==> src/rtl/sc_phase_pkg.sv <==
// Shared types and helpers for the two-phase non-overlapping clock generator.
package sc_phase_pkg;

    typedef enum logic [2:0] {
        IDLE = 3'd0,
        P1   = 3'd1,
        D12  = 3'd2,
        P2   = 3'd3,
        D21  = 3'd4
    } phase_state_t;

    localparam int unsigned DEF_PHI_LEN = 4;
    localparam int unsigned DEF_DEAD    = 1;

    // Raise a programmed length to a minimum value.
    function automatic int unsigned clamp_len(input int unsigned len, input int unsigned floor_len);
        return (len < floor_len) ? floor_len : len;
    endfunction

endpackage

==> src/rtl/sc_phase_generator_if.sv <==
// Configuration/phase bus of the phase generator.
// Optional early phases phi1e/phi2e exist only when SC_PHASE_GEN_EARLY_EN is defined.
interface sc_phase_generator_if #(
    parameter int unsigned CNT_W = 5
);
    logic             en;
    logic [CNT_W-1:0] phi1_len;
    logic [CNT_W-1:0] phi2_len;
    logic [CNT_W-1:0] dead_len;
    logic             phi1;
    logic             phi2;
    logic             frame_done;
    logic             busy;
`ifdef SC_PHASE_GEN_EARLY_EN
    logic             phi1e;
    logic             phi2e;
`endif

    modport master (
        output en, phi1_len, phi2_len, dead_len,
`ifdef SC_PHASE_GEN_EARLY_EN
        input  phi1e, phi2e,
`endif
        input  phi1, phi2, frame_done, busy
    );

    modport slave (
        input  en, phi1_len, phi2_len, dead_len,
`ifdef SC_PHASE_GEN_EARLY_EN
        output phi1e, phi2e,
`endif
        output phi1, phi2, frame_done, busy
    );
endinterface

==> src/rtl/sc_phase_counter.sv <==
// Loadable down-counter that saturates at zero; flags current and next-cycle zero.
module sc_phase_counter #(
    parameter int unsigned CNT_W = 5
) (
    input  logic             clk,
    input  logic             rst_n,
    input  logic             load,
    input  logic [CNT_W-1:0] load_val,
    output logic             zero_c,
    output logic             next_zero_c
);
    logic [CNT_W-1:0] cnt_q;
    logic [CNT_W-1:0] cnt_d;

    // Load takes priority; otherwise decrement without wrapping below zero.
    always_comb begin
        cnt_d = cnt_q;
        if (load) begin
            cnt_d = load_val;
        end else if (cnt_q != '0) begin
            cnt_d = cnt_q - CNT_W'(1);
        end
    end

    // Counter register with synchronous reset.
    always_ff @(posedge clk) begin
        if (!rst_n) begin
            cnt_q <= '0;
        end else begin
            cnt_q <= cnt_d;
        end
    end

    assign zero_c      = (cnt_q == '0);
    assign next_zero_c = (cnt_d == '0);

endmodule

==> src/rtl/sc_phase_generator.sv <==
// Two-phase non-overlapping clock generator (phi1/phi2) with programmable
// high and dead times and a per-period frame strobe.
// Define SC_PHASE_GEN_EARLY_EN to add early phases phi1e/phi2e.
module sc_phase_generator
    import sc_phase_pkg::*;
#(
    parameter int unsigned CNT_W    = 5,
    parameter int unsigned MIN_DEAD = DEF_DEAD
) (
    input  logic                clk,
    input  logic                rst_n,
    sc_phase_generator_if.slave bus
);
    phase_state_t     state_q, state_d;
    logic [CNT_W-1:0] eff_p2_q, eff_p2_d;
    logic [CNT_W-1:0] eff_d_q, eff_d_d;
    logic [CNT_W-1:0] eff_p1_c, eff_p2_c, eff_d_c;
    logic             cnt_load;
    logic [CNT_W-1:0] cnt_load_val;
    logic             zero_c, next_zero_c;
    logic             phi1_q, phi1_d;
    logic             phi2_q, phi2_d;
    logic             frame_done_q, frame_done_d;
    logic             busy_q, busy_d;
`ifdef SC_PHASE_GEN_EARLY_EN
    logic             phi1e_q, phi1e_d;
    logic             phi2e_q, phi2e_d;
`endif

    // Effective lengths as they would be latched this cycle.
    assign eff_p1_c = CNT_W'(clamp_len(32'(bus.phi1_len), 32'd1));
    assign eff_p2_c = CNT_W'(clamp_len(32'(bus.phi2_len), 32'd1));
    assign eff_d_c  = CNT_W'(clamp_len(32'(bus.dead_len), MIN_DEAD));

    sc_phase_counter #(.CNT_W(CNT_W)) u_cnt (
        .clk         (clk),
        .rst_n       (rst_n),
        .load        (cnt_load),
        .load_val    (cnt_load_val),
        .zero_c      (zero_c),
        .next_zero_c (next_zero_c)
    );

    // State, latched configuration and registered outputs.
    always_ff @(posedge clk) begin
        if (!rst_n) begin
            state_q      <= IDLE;
            eff_p2_q     <= '0;
            eff_d_q      <= '0;
            phi1_q       <= 1'b0;
            phi2_q       <= 1'b0;
            frame_done_q <= 1'b0;
            busy_q       <= 1'b0;
`ifdef SC_PHASE_GEN_EARLY_EN
            phi1e_q      <= 1'b0;
            phi2e_q      <= 1'b0;
`endif
        end else begin
            state_q      <= state_d;
            eff_p2_q     <= eff_p2_d;
            eff_d_q      <= eff_d_d;
            phi1_q       <= phi1_d;
            phi2_q       <= phi2_d;
            frame_done_q <= frame_done_d;
            busy_q       <= busy_d;
`ifdef SC_PHASE_GEN_EARLY_EN
            phi1e_q      <= phi1e_d;
            phi2e_q      <= phi2e_d;
`endif
        end
    end

    // Next state, counter reloads and configuration latch at each period start.
    always_comb begin
        state_d      = state_q;
        eff_p2_d     = eff_p2_q;
        eff_d_d      = eff_d_q;
        cnt_load     = 1'b0;
        cnt_load_val = '0;
        case (state_q)
            IDLE: begin
                if (bus.en) begin
                    state_d      = P1;
                    eff_p2_d     = eff_p2_c;
                    eff_d_d      = eff_d_c;
                    cnt_load     = 1'b1;
                    cnt_load_val = eff_p1_c - CNT_W'(1);
                end
            end
            P1: begin
                if (zero_c) begin
                    state_d      = D12;
                    cnt_load     = 1'b1;
                    cnt_load_val = eff_d_q - CNT_W'(1);
                end
            end
            D12: begin
                if (zero_c) begin
                    state_d      = P2;
                    cnt_load     = 1'b1;
                    cnt_load_val = eff_p2_q - CNT_W'(1);
                end
            end
            P2: begin
                if (zero_c) begin
                    state_d      = D21;
                    cnt_load     = 1'b1;
                    cnt_load_val = eff_d_q - CNT_W'(1);
                end
            end
            D21: begin
                if (zero_c) begin
                    if (bus.en) begin
                        state_d      = P1;
                        eff_p2_d     = eff_p2_c;
                        eff_d_d      = eff_d_c;
                        cnt_load     = 1'b1;
                        cnt_load_val = eff_p1_c - CNT_W'(1);
                    end else begin
                        state_d = IDLE;
                    end
                end
            end
            default: begin
                state_d = IDLE;
            end
        endcase
    end

    // Output decode of the upcoming state so every output is a flop.
    always_comb begin
        phi1_d       = (state_d == P1);
        phi2_d       = (state_d == P2);
        frame_done_d = (state_d == D21) && next_zero_c;
        busy_d       = (state_d != IDLE);
`ifdef SC_PHASE_GEN_EARLY_EN
        phi1e_d      = (state_d == P1) && !next_zero_c;
        phi2e_d      = (state_d == P2) && !next_zero_c;
`endif
    end

    assign bus.phi1       = phi1_q;
    assign bus.phi2       = phi2_q;
    assign bus.frame_done = frame_done_q;
    assign bus.busy       = busy_q;
`ifdef SC_PHASE_GEN_EARLY_EN
    assign bus.phi1e      = phi1e_q;
    assign bus.phi2e      = phi2e_q;
`endif

endmodule
==> src/flat_wrapper.sv <==
// flat-port wrapper written by rule: the top's interface ports become plain ports
module sc_phase_generator_flat import sc_phase_pkg::*;
#(
    parameter int unsigned CNT_W    = 5,
    parameter int unsigned MIN_DEAD = DEF_DEAD
)
  (clk, rst_n, bus_en, bus_phi1_len, bus_phi2_len, bus_dead_len, bus_phi1, bus_phi2, bus_frame_done, bus_busy);
  sc_phase_generator_if #(.CNT_W(CNT_W)) bus_i ();
  input  logic clk;
  input  logic rst_n;
  input wire logic [$bits(bus_i.en)-1:0] bus_en;
  input wire logic [$bits(bus_i.phi1_len)-1:0] bus_phi1_len;
  input wire logic [$bits(bus_i.phi2_len)-1:0] bus_phi2_len;
  input wire logic [$bits(bus_i.dead_len)-1:0] bus_dead_len;
  output wire logic [$bits(bus_i.phi1)-1:0] bus_phi1;
  output wire logic [$bits(bus_i.phi2)-1:0] bus_phi2;
  output wire logic [$bits(bus_i.frame_done)-1:0] bus_frame_done;
  output wire logic [$bits(bus_i.busy)-1:0] bus_busy;
  assign bus_i.en = bus_en;
  assign bus_i.phi1_len = bus_phi1_len;
  assign bus_i.phi2_len = bus_phi2_len;
  assign bus_i.dead_len = bus_dead_len;
  assign bus_phi1 = bus_i.phi1;
  assign bus_phi2 = bus_i.phi2;
  assign bus_frame_done = bus_i.frame_done;
  assign bus_busy = bus_i.busy;
  sc_phase_generator #(.CNT_W(CNT_W), .MIN_DEAD(MIN_DEAD)) u_core (.clk(clk), .rst_n(rst_n), .bus(bus_i));
endmodule
==> config.mk <==
export PLATFORM = ihp-sg13g2
export DESIGN_NAME = sc_phase_generator_flat
export DESIGN_NICKNAME = d
export VERILOG_FILES = /design/src/rtl/sc_phase_pkg.sv /design/src/rtl/sc_phase_generator_if.sv /design/src/rtl/sc_phase_counter.sv /design/src/rtl/sc_phase_generator.sv /design/src/flat_wrapper.sv
export SDC_FILE = /design/constraint.sdc
export NUM_CORES = 1
export LEC_CHECK = 0
export ABC_AREA = 1
export BUFFER_PORTS_ARGS = -buffer_cell sg13g2_buf_4
export CORE_ASPECT_RATIO = 0.9
export CORE_UTILIZATION = 55
export CTS_CLUSTER_SIZE = 6
export DETAILED_ROUTE_END_ITERATION = 10
export PLACE_DENSITY = 0.74
export SLEW_MARGIN = 20
export SYNTH_ARGS = -nofsm -noshare
export SYNTH_HDL_FRONTEND = slang
export SYNTH_HIERARCHICAL = 1
export SYNTH_SLANG_ARGS = --single-unit
==> constraint.sdc <==
create_clock -name clk -period 2.7 [get_ports clk]
set_input_delay 0.135 -clock clk [delete_from_list [all_inputs] [get_ports clk]]
set_output_delay 0.135 -clock clk [all_outputs]
set_load 0.03 [all_outputs]
### After elaboration in Yosys (flattened, before gate mapping)

Index checks and enable logic that the tools add are counted.

* register bits after elaboration: 22
* output and inout port bits: 4
* word-level logic and storage cells: 60

* add/subtract/negate cells: 4
* order comparisons: 3
* eq/ne operators: 8
* mux-type cells: 27
* reductions and logical operators: 10

Operators by type and width (number)
* $mux 5: 13
* $pmux 5 s2: 2
* $pmux 5 s4: 1
* $sub 5x1->5 const B: 4
* $lt 5x1->1 const B: 3
* $mux 3: 5
* $pmux 3 s5: 1
* $logic_not 5->1: 2
* $eq 3x2->1 const B: 3
* $eq 3x1->1 const B: 2
* $eq 3x3->1 const B: 2
* $reduce_bool 5->1: 1
* $mux 1: 4
* $logic_not 3->1: 1
* $pmux 1 s3: 1
* $reduce_bool 3->1: 1
* $reduce_or 3->1: 1
* $ne 2x2->1 const B: 1
* $reduce_and 2->1: 1
* $reduce_bool 2->1: 1
* $reduce_or 2->1: 1
* $logic_and 1x1->1: 1

### Logic depth before layout (Yosys ltp)

Gate-level depths: netlist of run 1.

* word-level depth: 9
* mapped depth: 14
* depth with buffers taken out: 14

### Hierarchy

Netlist of run 1, hierarchy kept.

By module, submodules not included
* sc_phase_generator: instances 1, cells each 148, area an instance 1926.9 µm², seq. area each 832.8 µm²
* sc_phase_counter: instances 1, cells each 46, area an instance 589.7 µm², seq. area each 244.9 µm²

### Least setup slack after synthesis of run 1

OpenSTA, ideal clock, no wires.

* kind: reg-to-reg
* start point: register u_core.u_cnt.cnt_q[0]
* end point: register u_core.frame_done_q, in the netlist u_core/bus.frame_done
* setup time: 0.116 ns
* data arrival time: 1.561 ns
* required time: 2.584 ns
* setup slack: 1.023 ns
* cell stages (with the launch flop): 15
* path buffers: 0
* cells stage by stage: dfrbpq_1 nor2_2 nand4_1 inv_1 inv_1 a21oi_2 inv_4 o21ai_1 nor2_1 nand2_1 nand2_1 nor3_2 nand2_1 nor2b_2 and2_1

* cells in the longest elaborated chain, start to end: 6

RTL lines
* from (decl): RTL line sc_phase_counter.sv:12 `logic [CNT_W-1:0] cnt_q;`
* from (signal assigned): RTL line sc_phase_counter.sv:30 `cnt_q <= cnt_d;`
* $logic_not 5->1 (*): RTL line sc_phase_counter.sv:34 `assign zero_c = (cnt_q == '0);`
* net u_core.zero_c: RTL line sc_phase_generator.sv:20 `logic zero_c, next_zero_c;`
* $mux 1, on equally long branches
* $pmux 1 s3 (*): RTL line sc_phase_generator.sv:80 `case (state_q)`
* net u_core.cnt_load: RTL line sc_phase_generator.sv:18 `logic cnt_load;`
* $mux 5 (*): RTL line sc_phase_counter.sv:18 `if (load) begin`
* $logic_not 5->1 (*): RTL line sc_phase_counter.sv:35 `assign next_zero_c = (cnt_d == '0);`
* net u_core.next_zero_c: RTL line sc_phase_generator.sv:20
* $logic_and 1x1->1 (*): RTL line sc_phase_generator.sv:134 `frame_done_d = (state_d == D21) && next_zero_c;`
* to (signal assigned): RTL line sc_phase_generator.sv:64 `frame_done_q <= frame_done_d;`
* to (decl): RTL line sc_phase_generator.sv:23 `logic frame_done_q, frame_done_d;`

The timed path passes the listed nets; every way through them passes the cells marked *.
A chain may end at the register's enable or synchronous reset.

### Final worst setup path of run 1

Same ends and word-level chain as after synthesis.

==> results_dict.tcl, run 1 <==
set metrics [dict create \
    yosysTopAreaCell "sg13g2_dfrbpq_1" \
    power.leakage_nw 93.12 \
    data_required_time_at_the_worst_endpoint_ns 2.77 \
    globalRoute.busiestLayer "Metal2" \
    clock_tree_from_tritoncts "done" \
    cts.clk_slew.worst_paths_ns 0.04 \
    design.portCount 22 \
    floorplan.core_area_um2 4297 \
    clock_tree.root_cell "sg13g2_buf_4" \
    tap_cells 0 \
    totalNegativeSetupSlack_ns 0 \
    via_count 1360 \
    critical_path.max_stage_delay_ns 0.24 \
    finalCritPeriodShare_pct 75.38 \
    worstSetupStartpointType "register" \
    yosys.cell_types.count 24 \
    critPathSlowestCell "sg13g2_nand4_1" \
    drv.max_cap_violation_count 0 \
    cp-end-kind "register" \
    clockBufferDepth 2 \
    postLayoutCoreUtil_pct 71.11 \
    multiInputGateArea_um2 1214 \
    row_count 16 \
    worst_slew_pin_slew_ns 0.3293 \
    floorplan.die.width_um 106.3 \
    yosys.area.top_type_share_pct 42.83 \
    syn_to_final_growth_pct 21.41 \
    die_outline_area_um2 10540 \
    dp_slack_ns 0.7570 \
    headroom_to_the_max_slew_limit_pct 86.87 \
    route.metal3.wl_um 1813 \
    setup_fix_buffers_added_after_clock_tree_synthesis 0 \
    routedLengthmetal2_um 2374 \
    grt-ovfl-total 0 \
    worst-path-max-fanout 7 \
    synth_most_common_cell "sg13g2_nand2_1" \
    timing.clock.skew_ns 0.001875 \
    remaining_drc_errors 0 \
    number_of_global_route_vias_before_repair 1298 \
    cts_repair_resize_count 0 \
    first_iter_violations 142 \
    power_per_cell_area_nw_per_um2 404.3 \
    gr-usage-metal4_pct 0 \
    post_dp_cell_area_um2 2972 \
    worstPathArrival_ns 2.11 \
    final_net_count 263 \
    peakVddDrop_uv 2803 \
    detailed_place_hpwl_um 3685 \
    critical_path.top_delay_family "simple AND/OR/NAND/NOR gates" \
    grt_util_all_layers_pct 6.464 \
    grtUsagemetal2_pct 17.51 \
    timing_max_transition_violations_final 0 \
    drt-total-wl_um 4469 \
    final-setup-viol-count 0 \
    final_antenna_net_count 0 \
    layout.filler_cells 219 \
    fanout_violations 0 \
    synth-main-ff-cell "sg13g2_dfrbpq_1" \
    rsz0062_at_grt "false" \
    seq_area_um2 1078 \
    post-route-worst-setup-slack_ns 0.6648 \
    ys_warn_count 5 \
    postSynthCellCount 194 \
    route.metal4.wl_um 282 \
    cp.buffers_inverters 4 \
    synth-seq-cells 22 \
    grt_util_metal3_pct 9.364 \
    dr.pass1.iters 4 \
    synth_seq_area_share_pct 42.83 \
    cts_hold_repair.buffers 0 \
    final_period_minus_worst_setup_slack_ns 2.035 \
    worst-setup-path-type "register to register" \
    hold_viol 0 \
    gp_congestion 0.5029 \
    class_of_the_most_critical_hold_timing_path "primary input to register" \
    diodes 0 \
    pin_count_of_the_biggest_net_entering_global_routing 9 \
    port_buffers 21 \
    antenna_violations_before_repair 0 \
    clk_latency_ns 0.19 \
    timing.critical_path.mode_cell "sg13g2_inv_1" \
    synth.cells.most_frequent "36 x sg13g2_nand2_1, 31 x sg13g2_inv_1, 22 x sg13g2_dfrbpq_1, 22 x sg13g2_o21ai_1, 21 x sg13g2_a21oi_1" \
    status "finished, final reports clean" \
    synth.top_cells.by_area "sg13g2_dfrbpq_1 43%, sg13g2_nand2_1 10%, sg13g2_o21ai_1 7.9%, sg13g2_a21oi_1 7.6%, sg13g2_inv_1 6.7%" \
    fmax_mhz 491.4 \
    worstPathCellList "nor2_2 > nand4_1 > inv_1 > inv_1 > a21oi_2 > inv_4 > o21ai_1 > inv_1 > nand2_1 > nor2b_1 > nor3_2 > nand2_1 > nor2b_2 > and2_1" \
    cts.htree.levels 2 \
    cts_buffers 5 \
    synthesis.area_per_instance_um2 12.97 \
    routed_wire_length_per_instance_um 18.24 \
    grt_first_pass_wirelength_um 7495 \
    vias_per_cell 5.551 \
    layout-drive-gt1-share_pct 17.14 \
    overall_die_height_um 99.17 \
    finalInstanceArea_um2 3055 \
    syn-cell-area_um2 2517 \
    effective_utilization_at_floorplan_pct 58.57 \
    cts_sinks 22 \
]
[path summary, 6_finish.rpt]
kind              slack (ns)  cells past startpoint                               end                             start
setup / recovery        0.66                     14  u_core/bus.frame_done$_SDFF_PN0_  u_core/u_cnt/cnt_q[0]$_SDFF_PN0_
hold / removal          0.11                      3    u_core/eff_d_q[1]$_SDFFE_PN0P_                   bus_dead_len[1]
setup reg to reg        0.66                     14  u_core/bus.frame_done$_SDFF_PN0_  u_core/u_cnt/cnt_q[0]$_SDFF_PN0_
hold reg to reg         0.32                      2    u_core/eff_d_q[3]$_SDFFE_PN0P_    u_core/eff_d_q[3]$_SDFFE_PN0P_
[report_power, final]
group | switching (mW) | internal, mW
sequential | 0.0367 | 0.562
combinational | 0.311 | 0.182
clock | 0.0732 | 0.0705
[logic make-up after synthesis]
| kind of cell | share of synthesized area, % |
|---|---|
| flops | 42.83 |
| other cells | 0.5768 |
| simple gates | 29.85 |
| xor+xnor | 1.730 |
| buf+inv | 8.363 |
| compound gates | 16.65 |
[worst reg2reg max path, stage delays in order (launching register included)]
cell	delay, ns
sg13g2_dfrbpq_1	0.21
sg13g2_nor2_2	0.12
sg13g2_nand4_1	0.24
sg13g2_inv_1	0.18
sg13g2_inv_1	0.16
sg13g2_a21oi_2	0.20
sg13g2_inv_4	0.05
sg13g2_o21ai_1	0.14
sg13g2_inv_1	0.14
sg13g2_nand2_1	0.09
sg13g2_nor2b_1	0.08
sg13g2_nor3_2	0.08
sg13g2_nand2_1	0.08
sg13g2_nor2b_2	0.06
sg13g2_and2_1	0.10
[per-stage QoR]
stage / hold WS [ns] / instances / power (mW)
floorplan: 0.2221 / 214 / 0.9658
global placement: 0.2958 / 238 / 1.061
detailed placement: 0.3062 / 238 / 1.088
CTS: 0.1030 / 245 / 1.234
global route: 0.1018 / 245 / 1.320
finish: 0.1072 / 245 / 1.235
[area by class of cell]
class | count | share of cell area [%]
tie | 22 | 5.226
clock inverter | 2 | 0.3563
multi-input combinational | 136 | 39.73
clock buffer | 5 | 2.375
inverter | 32 | 5.879
sequential | 22 | 35.27
timing repair buffer | 26 | 11.16
[cells in the final DEF (no fill, tap or decap)]
cell             Yosys  routed
sg13g2_o21ai_1      22      22
sg13g2_inv_1        31      33
sg13g2_nand2_1      36      36
sg13g2_nand3b_1      1       1
sg13g2_and2_1        2       2
sg13g2_a21oi_1      21      21
sg13g2_nand4_1       3       3
sg13g2_nand2_2       6       6
sg13g2_nand2b_2      1       1
sg13g2_nand3_1      10      10
sg13g2_buf_1         1       5
sg13g2_nor2b_1       2       2
sg13g2_dfrbpq_1     22      22
sg13g2_nor3_1        2       2
sg13g2_nor2_1       17      17
sg13g2_tiehi         2      22
sg13g2_nor2b_2       1       1
sg13g2_nor3_2        2       2
sg13g2_buf_4         0      26
sg13g2_a21oi_2       2       2
sg13g2_nor2_2        3       3
sg13g2_nand2b_1      2       2
sg13g2_xnor2_1       3       3
sg13g2_inv_4         1       1
[registers in the layout, indices dropped and copies added, names as in the netlist]
signal / count
u_core/eff_d_q: 5
u_core/eff_p2_q: 5
u_core/u_cnt/cnt_q: 5
u_core/state_q: 3
u_core/bus.busy: 1
u_core/bus.frame_done: 1
u_core/bus.phi1: 1
u_core/bus.phi2: 1
[per-layer routing]
layer | vias to the layer above | part of all wire (%)
Metal4 | 0 | 6.3
Metal2 | 577 | 53
Metal3 | 66 | 41
Metal5 | - | 0
Metal1 | 717 | -
Note: power is estimated with default switching activity, not from simulation.
==> run 2, diff against run 1 <==
Settings changed: ABC_AREA 1 to 0.
Clock period 2.7 ns to 2.1 ns, I/O delays scaled along.
==> results_dict.tcl, run 2 <==
set metrics [dict create \
    clk_latency_ns 0.20 \
    cts.clk_slew.worst_paths_ns 0.05 \
    power.share.combinational_pct 43.1 \
    ys_warn_count 5 \
    syn-cell-area_um2 2665 \
    cts_sinks 22 \
    finalInstanceArea_um2 3083 \
    yosysTopAreaCell "sg13g2_dfrbpq_1" \
    dr.pass1.iters 4 \
    largestRegisters "u_core/eff_d_q x5, u_core/eff_p2_q x5, u_core/u_cnt/cnt_q x5" \
    grt_util_all_layers_pct 6.073 \
    via_count 1243 \
    r2r_end "u_core/bus.frame_done$_SDFF_PN0_" \
    dp_slack_ns 0.3047 \
    seq_power_share_pct 46.1 \
    final-setup-viol-count 0 \
    timing.clock.skew_ns 0.008333 \
    final_antenna_net_count 0 \
    worst-setup-path-type "register to register" \
    detailed_place_hpwl_um 3485 \
    postLayoutCoreUtil_pct 65.75 \
    synth-main-ff-cell "sg13g2_dfrbpq_1" \
    port_buffers 21 \
    cp-end-kind "register" \
    drt-total-wl_um 4430 \
    worst-r2r-cell-count 11 \
    yosys.area.top_type_share_pct 40.44 \
    effective_utilization_at_floorplan_pct 56.85 \
    post-route-worst-setup-slack_ns 0.2789 \
    vias_per_cell 5.863 \
    finalCritPeriodShare_pct 86.72 \
    worst_slew_pin_slew_ns 0.2787 \
    floorplan.core_area_um2 4688 \
    synth-seq-cells 22 \
    min_delay_path_depth 2 \
    clock_tree_from_tritoncts "done" \
    fanout_violations 0 \
    yosys.cell_types.count 33 \
    class_of_the_most_critical_hold_timing_path "primary input to register" \
    floorplan.die.width_um 108.4 \
    timing.critical_path.mode_cell "sg13g2_nor3_1" \
    fmax_mhz 549.1 \
    overall_die_height_um 101.0 \
    rsz0062_at_grt "false" \
    postSynthCellCount 162 \
    timing_max_transition_violations_final 0 \
    diodes 0 \
    setup_fix_buffers_added_after_clock_tree_synthesis 0 \
    holdCritStartpoint "rst_n" \
    cts_hold_repair.buffers 0 \
    antenna_violations_before_repair 0 \
    mostFrequentLayoutCells "26 x sg13g2_buf_4, 22 x sg13g2_dfrbpq_1, 22 x sg13g2_tiehi" \
    power.switching_uw 554.5 \
    swShare_pct 31.78 \
    gp_congestion 0.4754 \
    remaining_drc_errors 0 \
    grt_first_pass_wirelength_um 7538 \
    row_count 17 \
    synth.cells.most_frequent "22 x sg13g2_dfrbpq_1, 16 x sg13g2_nor3_1, 15 x sg13g2_and2_1" \
    portion_of_total_power_attributed_to_the_clock_network_pct 10.8 \
    number_of_global_route_vias_before_repair 1263 \
    cts_buffers 5 \
    status "finished, final reports clean" \
    internal_power_mw 1.190 \
    syn_to_final_growth_pct 15.66 \
    final_period_minus_worst_setup_slack_ns 1.821 \
    routed_wire_length_per_instance_um 20.90 \
    grt-ovfl-total 0 \
    clockBufferDepth 2 \
    finalHoldWorstSlack_ns 0.05588 \
    power_per_cell_area_nw_per_um2 566.1 \
    headroom_to_the_max_slew_limit_pct 88.89 \
    critical_path.reg2reg.startpoint "u_core/u_cnt/cnt_q[2]$_SDFF_PN0_" \
    cts_repair_resize_count 0 \
    layout-drive-gt1-share_pct 20.28 \
    worstPathArrival_ns 1.90 \
    power.leakage_nw 118.1 \
    worstPathCellList "or3_2 > nor3_1 > nor2b_2 > nand3b_1 > buf_1 > a21oi_1 > nand2b_1 > nor3_1 > a21oi_2 > nor4_2 > and2_1" \
    mostFrequentLayoutCell "sg13g2_buf_4" \
    drv.max_cap_violation_count 0 \
    worstSetupStartpointType "register" \
    totalNegativeSetupSlack_ns 0 \
    worst-path-max-fanout 8 \
    tap_cells 0 \
    first_iter_violations 100 \
    final_net_count 230 \
    pin_count_of_the_biggest_net_entering_global_routing 9 \
    synthesis.area_per_instance_um2 16.45 \
    hold_viol 0 \
    design.portCount 22 \
    die_outline_area_um2 10950 \
    data_required_time_at_the_worst_endpoint_ns 2.18 \
    clock_tree.root_cell "sg13g2_buf_4" \
    synth_most_common_cell "sg13g2_dfrbpq_1" \
    peakVddDrop_uv 6047 \
    holdPathEnd "u_core/u_cnt/cnt_q[2]$_SDFF_PN0_" \
    synth_seq_area_share_pct 40.44 \
    critical_path.max_stage_delay_ns 0.25 \
    cts.htree.levels 2 \
    critPathSlowestCell "sg13g2_nand3b_1" \
    reg2reg_setup_slack_ns 0.28 \
    synth.top_cells.by_area "sg13g2_dfrbpq_1 40%, sg13g2_nor3_1 5.4%, sg13g2_mux2_2 5.2%, sg13g2_and2_1 5.1%, sg13g2_buf_16 5.1%" \
    post_dp_cell_area_um2 2999 \
]
## run 2: changes by cell type in the layout (fill, tap and decap cells not counted), sizes merged, moves of 10 or more
cell / delta
nand2: -35
a21oi: -13
nor2: -14
mux2: +10
and2: +13
nor3: +13
inv: -26
## run 2: critical path, delay by kind of cell (launching register included)
kind | cells | cell delay, ns
buffers and inverters | 1 | 0.22
AO/OA/AOI/OAI | 2 | 0.18
AND/OR/NAND/NOR | 8 | 1.08
flip-flops | 1 | 0.22
## run 2: layout make-up
cell class              count  area [um^2]
clock buffers               5        72.58
clock inverters             2        10.89
fillers                   243         1606
inverters                   6        34.47
multi-input cells         127         1372
flip-flops and latches     22         1078
tie cells                  22        159.7
repair buffers             28        355.6
## run 2: metal layers
metal	track usage, %	vias up	routed length (um)
Metal1	-	663	-
Metal4	0	0	225
Metal5	0	-	0
Metal2	15.71	541	2284
Metal3	9.426	39	1920
## run 2: worst max-delay path by stage
stage                                          start                          endpoint  slack, ns
floorplan           u_core/u_cnt/cnt_q[2]$_SDFF_PN0_  u_core/bus.frame_done$_SDFF_PN0_       0.49
global placement    u_core/u_cnt/cnt_q[2]$_SDFF_PN0_  u_core/bus.frame_done$_SDFF_PN0_       0.38
detailed placement  u_core/u_cnt/cnt_q[1]$_SDFF_PN0_  u_core/bus.frame_done$_SDFF_PN0_       0.30
CTS                 u_core/u_cnt/cnt_q[2]$_SDFF_PN0_  u_core/bus.frame_done$_SDFF_PN0_       0.28
global route        u_core/u_cnt/cnt_q[2]$_SDFF_PN0_  u_core/bus.frame_done$_SDFF_PN0_       0.13
finish              u_core/u_cnt/cnt_q[2]$_SDFF_PN0_  u_core/bus.frame_done$_SDFF_PN0_       0.28
## run 2: logic make-up (layout without fill, tap and decap cells)
| logic type | Yosys count | in the layout | share of synthesized area (%) |
|---|---|---|---|
| AND/OR/NAND/NOR | 78 | 78 | 28.18 |
| AO/OA/AOI/OAI | 31 | 31 | 11.63 |
| flip-flops | 22 | 22 | 40.44 |
| buffers and inverters | 11 | 41 | 7.557 |
| multiplexers | 10 | 10 | 7.284 |
| XOR/XNOR | 8 | 8 | 4.357 |
| other | 2 | 22 | 0.5446 |
## run 2: per-stage QoR
stage | total power [mW] | instances
after floorplan | 1.493 | 182
after global placement | 1.531 | 205
after detailed placement | 1.551 | 205
after CTS | 1.746 | 212
after global routing | 1.865 | 212
final | 1.745 | 212
## run 2: power by group through the flow
stage	logic, mW	clock network [mW]	registers (mW)
finish	0.752	0.188	0.805
CTS	0.745	0.195	0.805
floorplan	0.689	0	0.804
detailed placement	0.739	0	0.812
global route	0.833	0.217	0.816
global placement	0.726	0	0.805
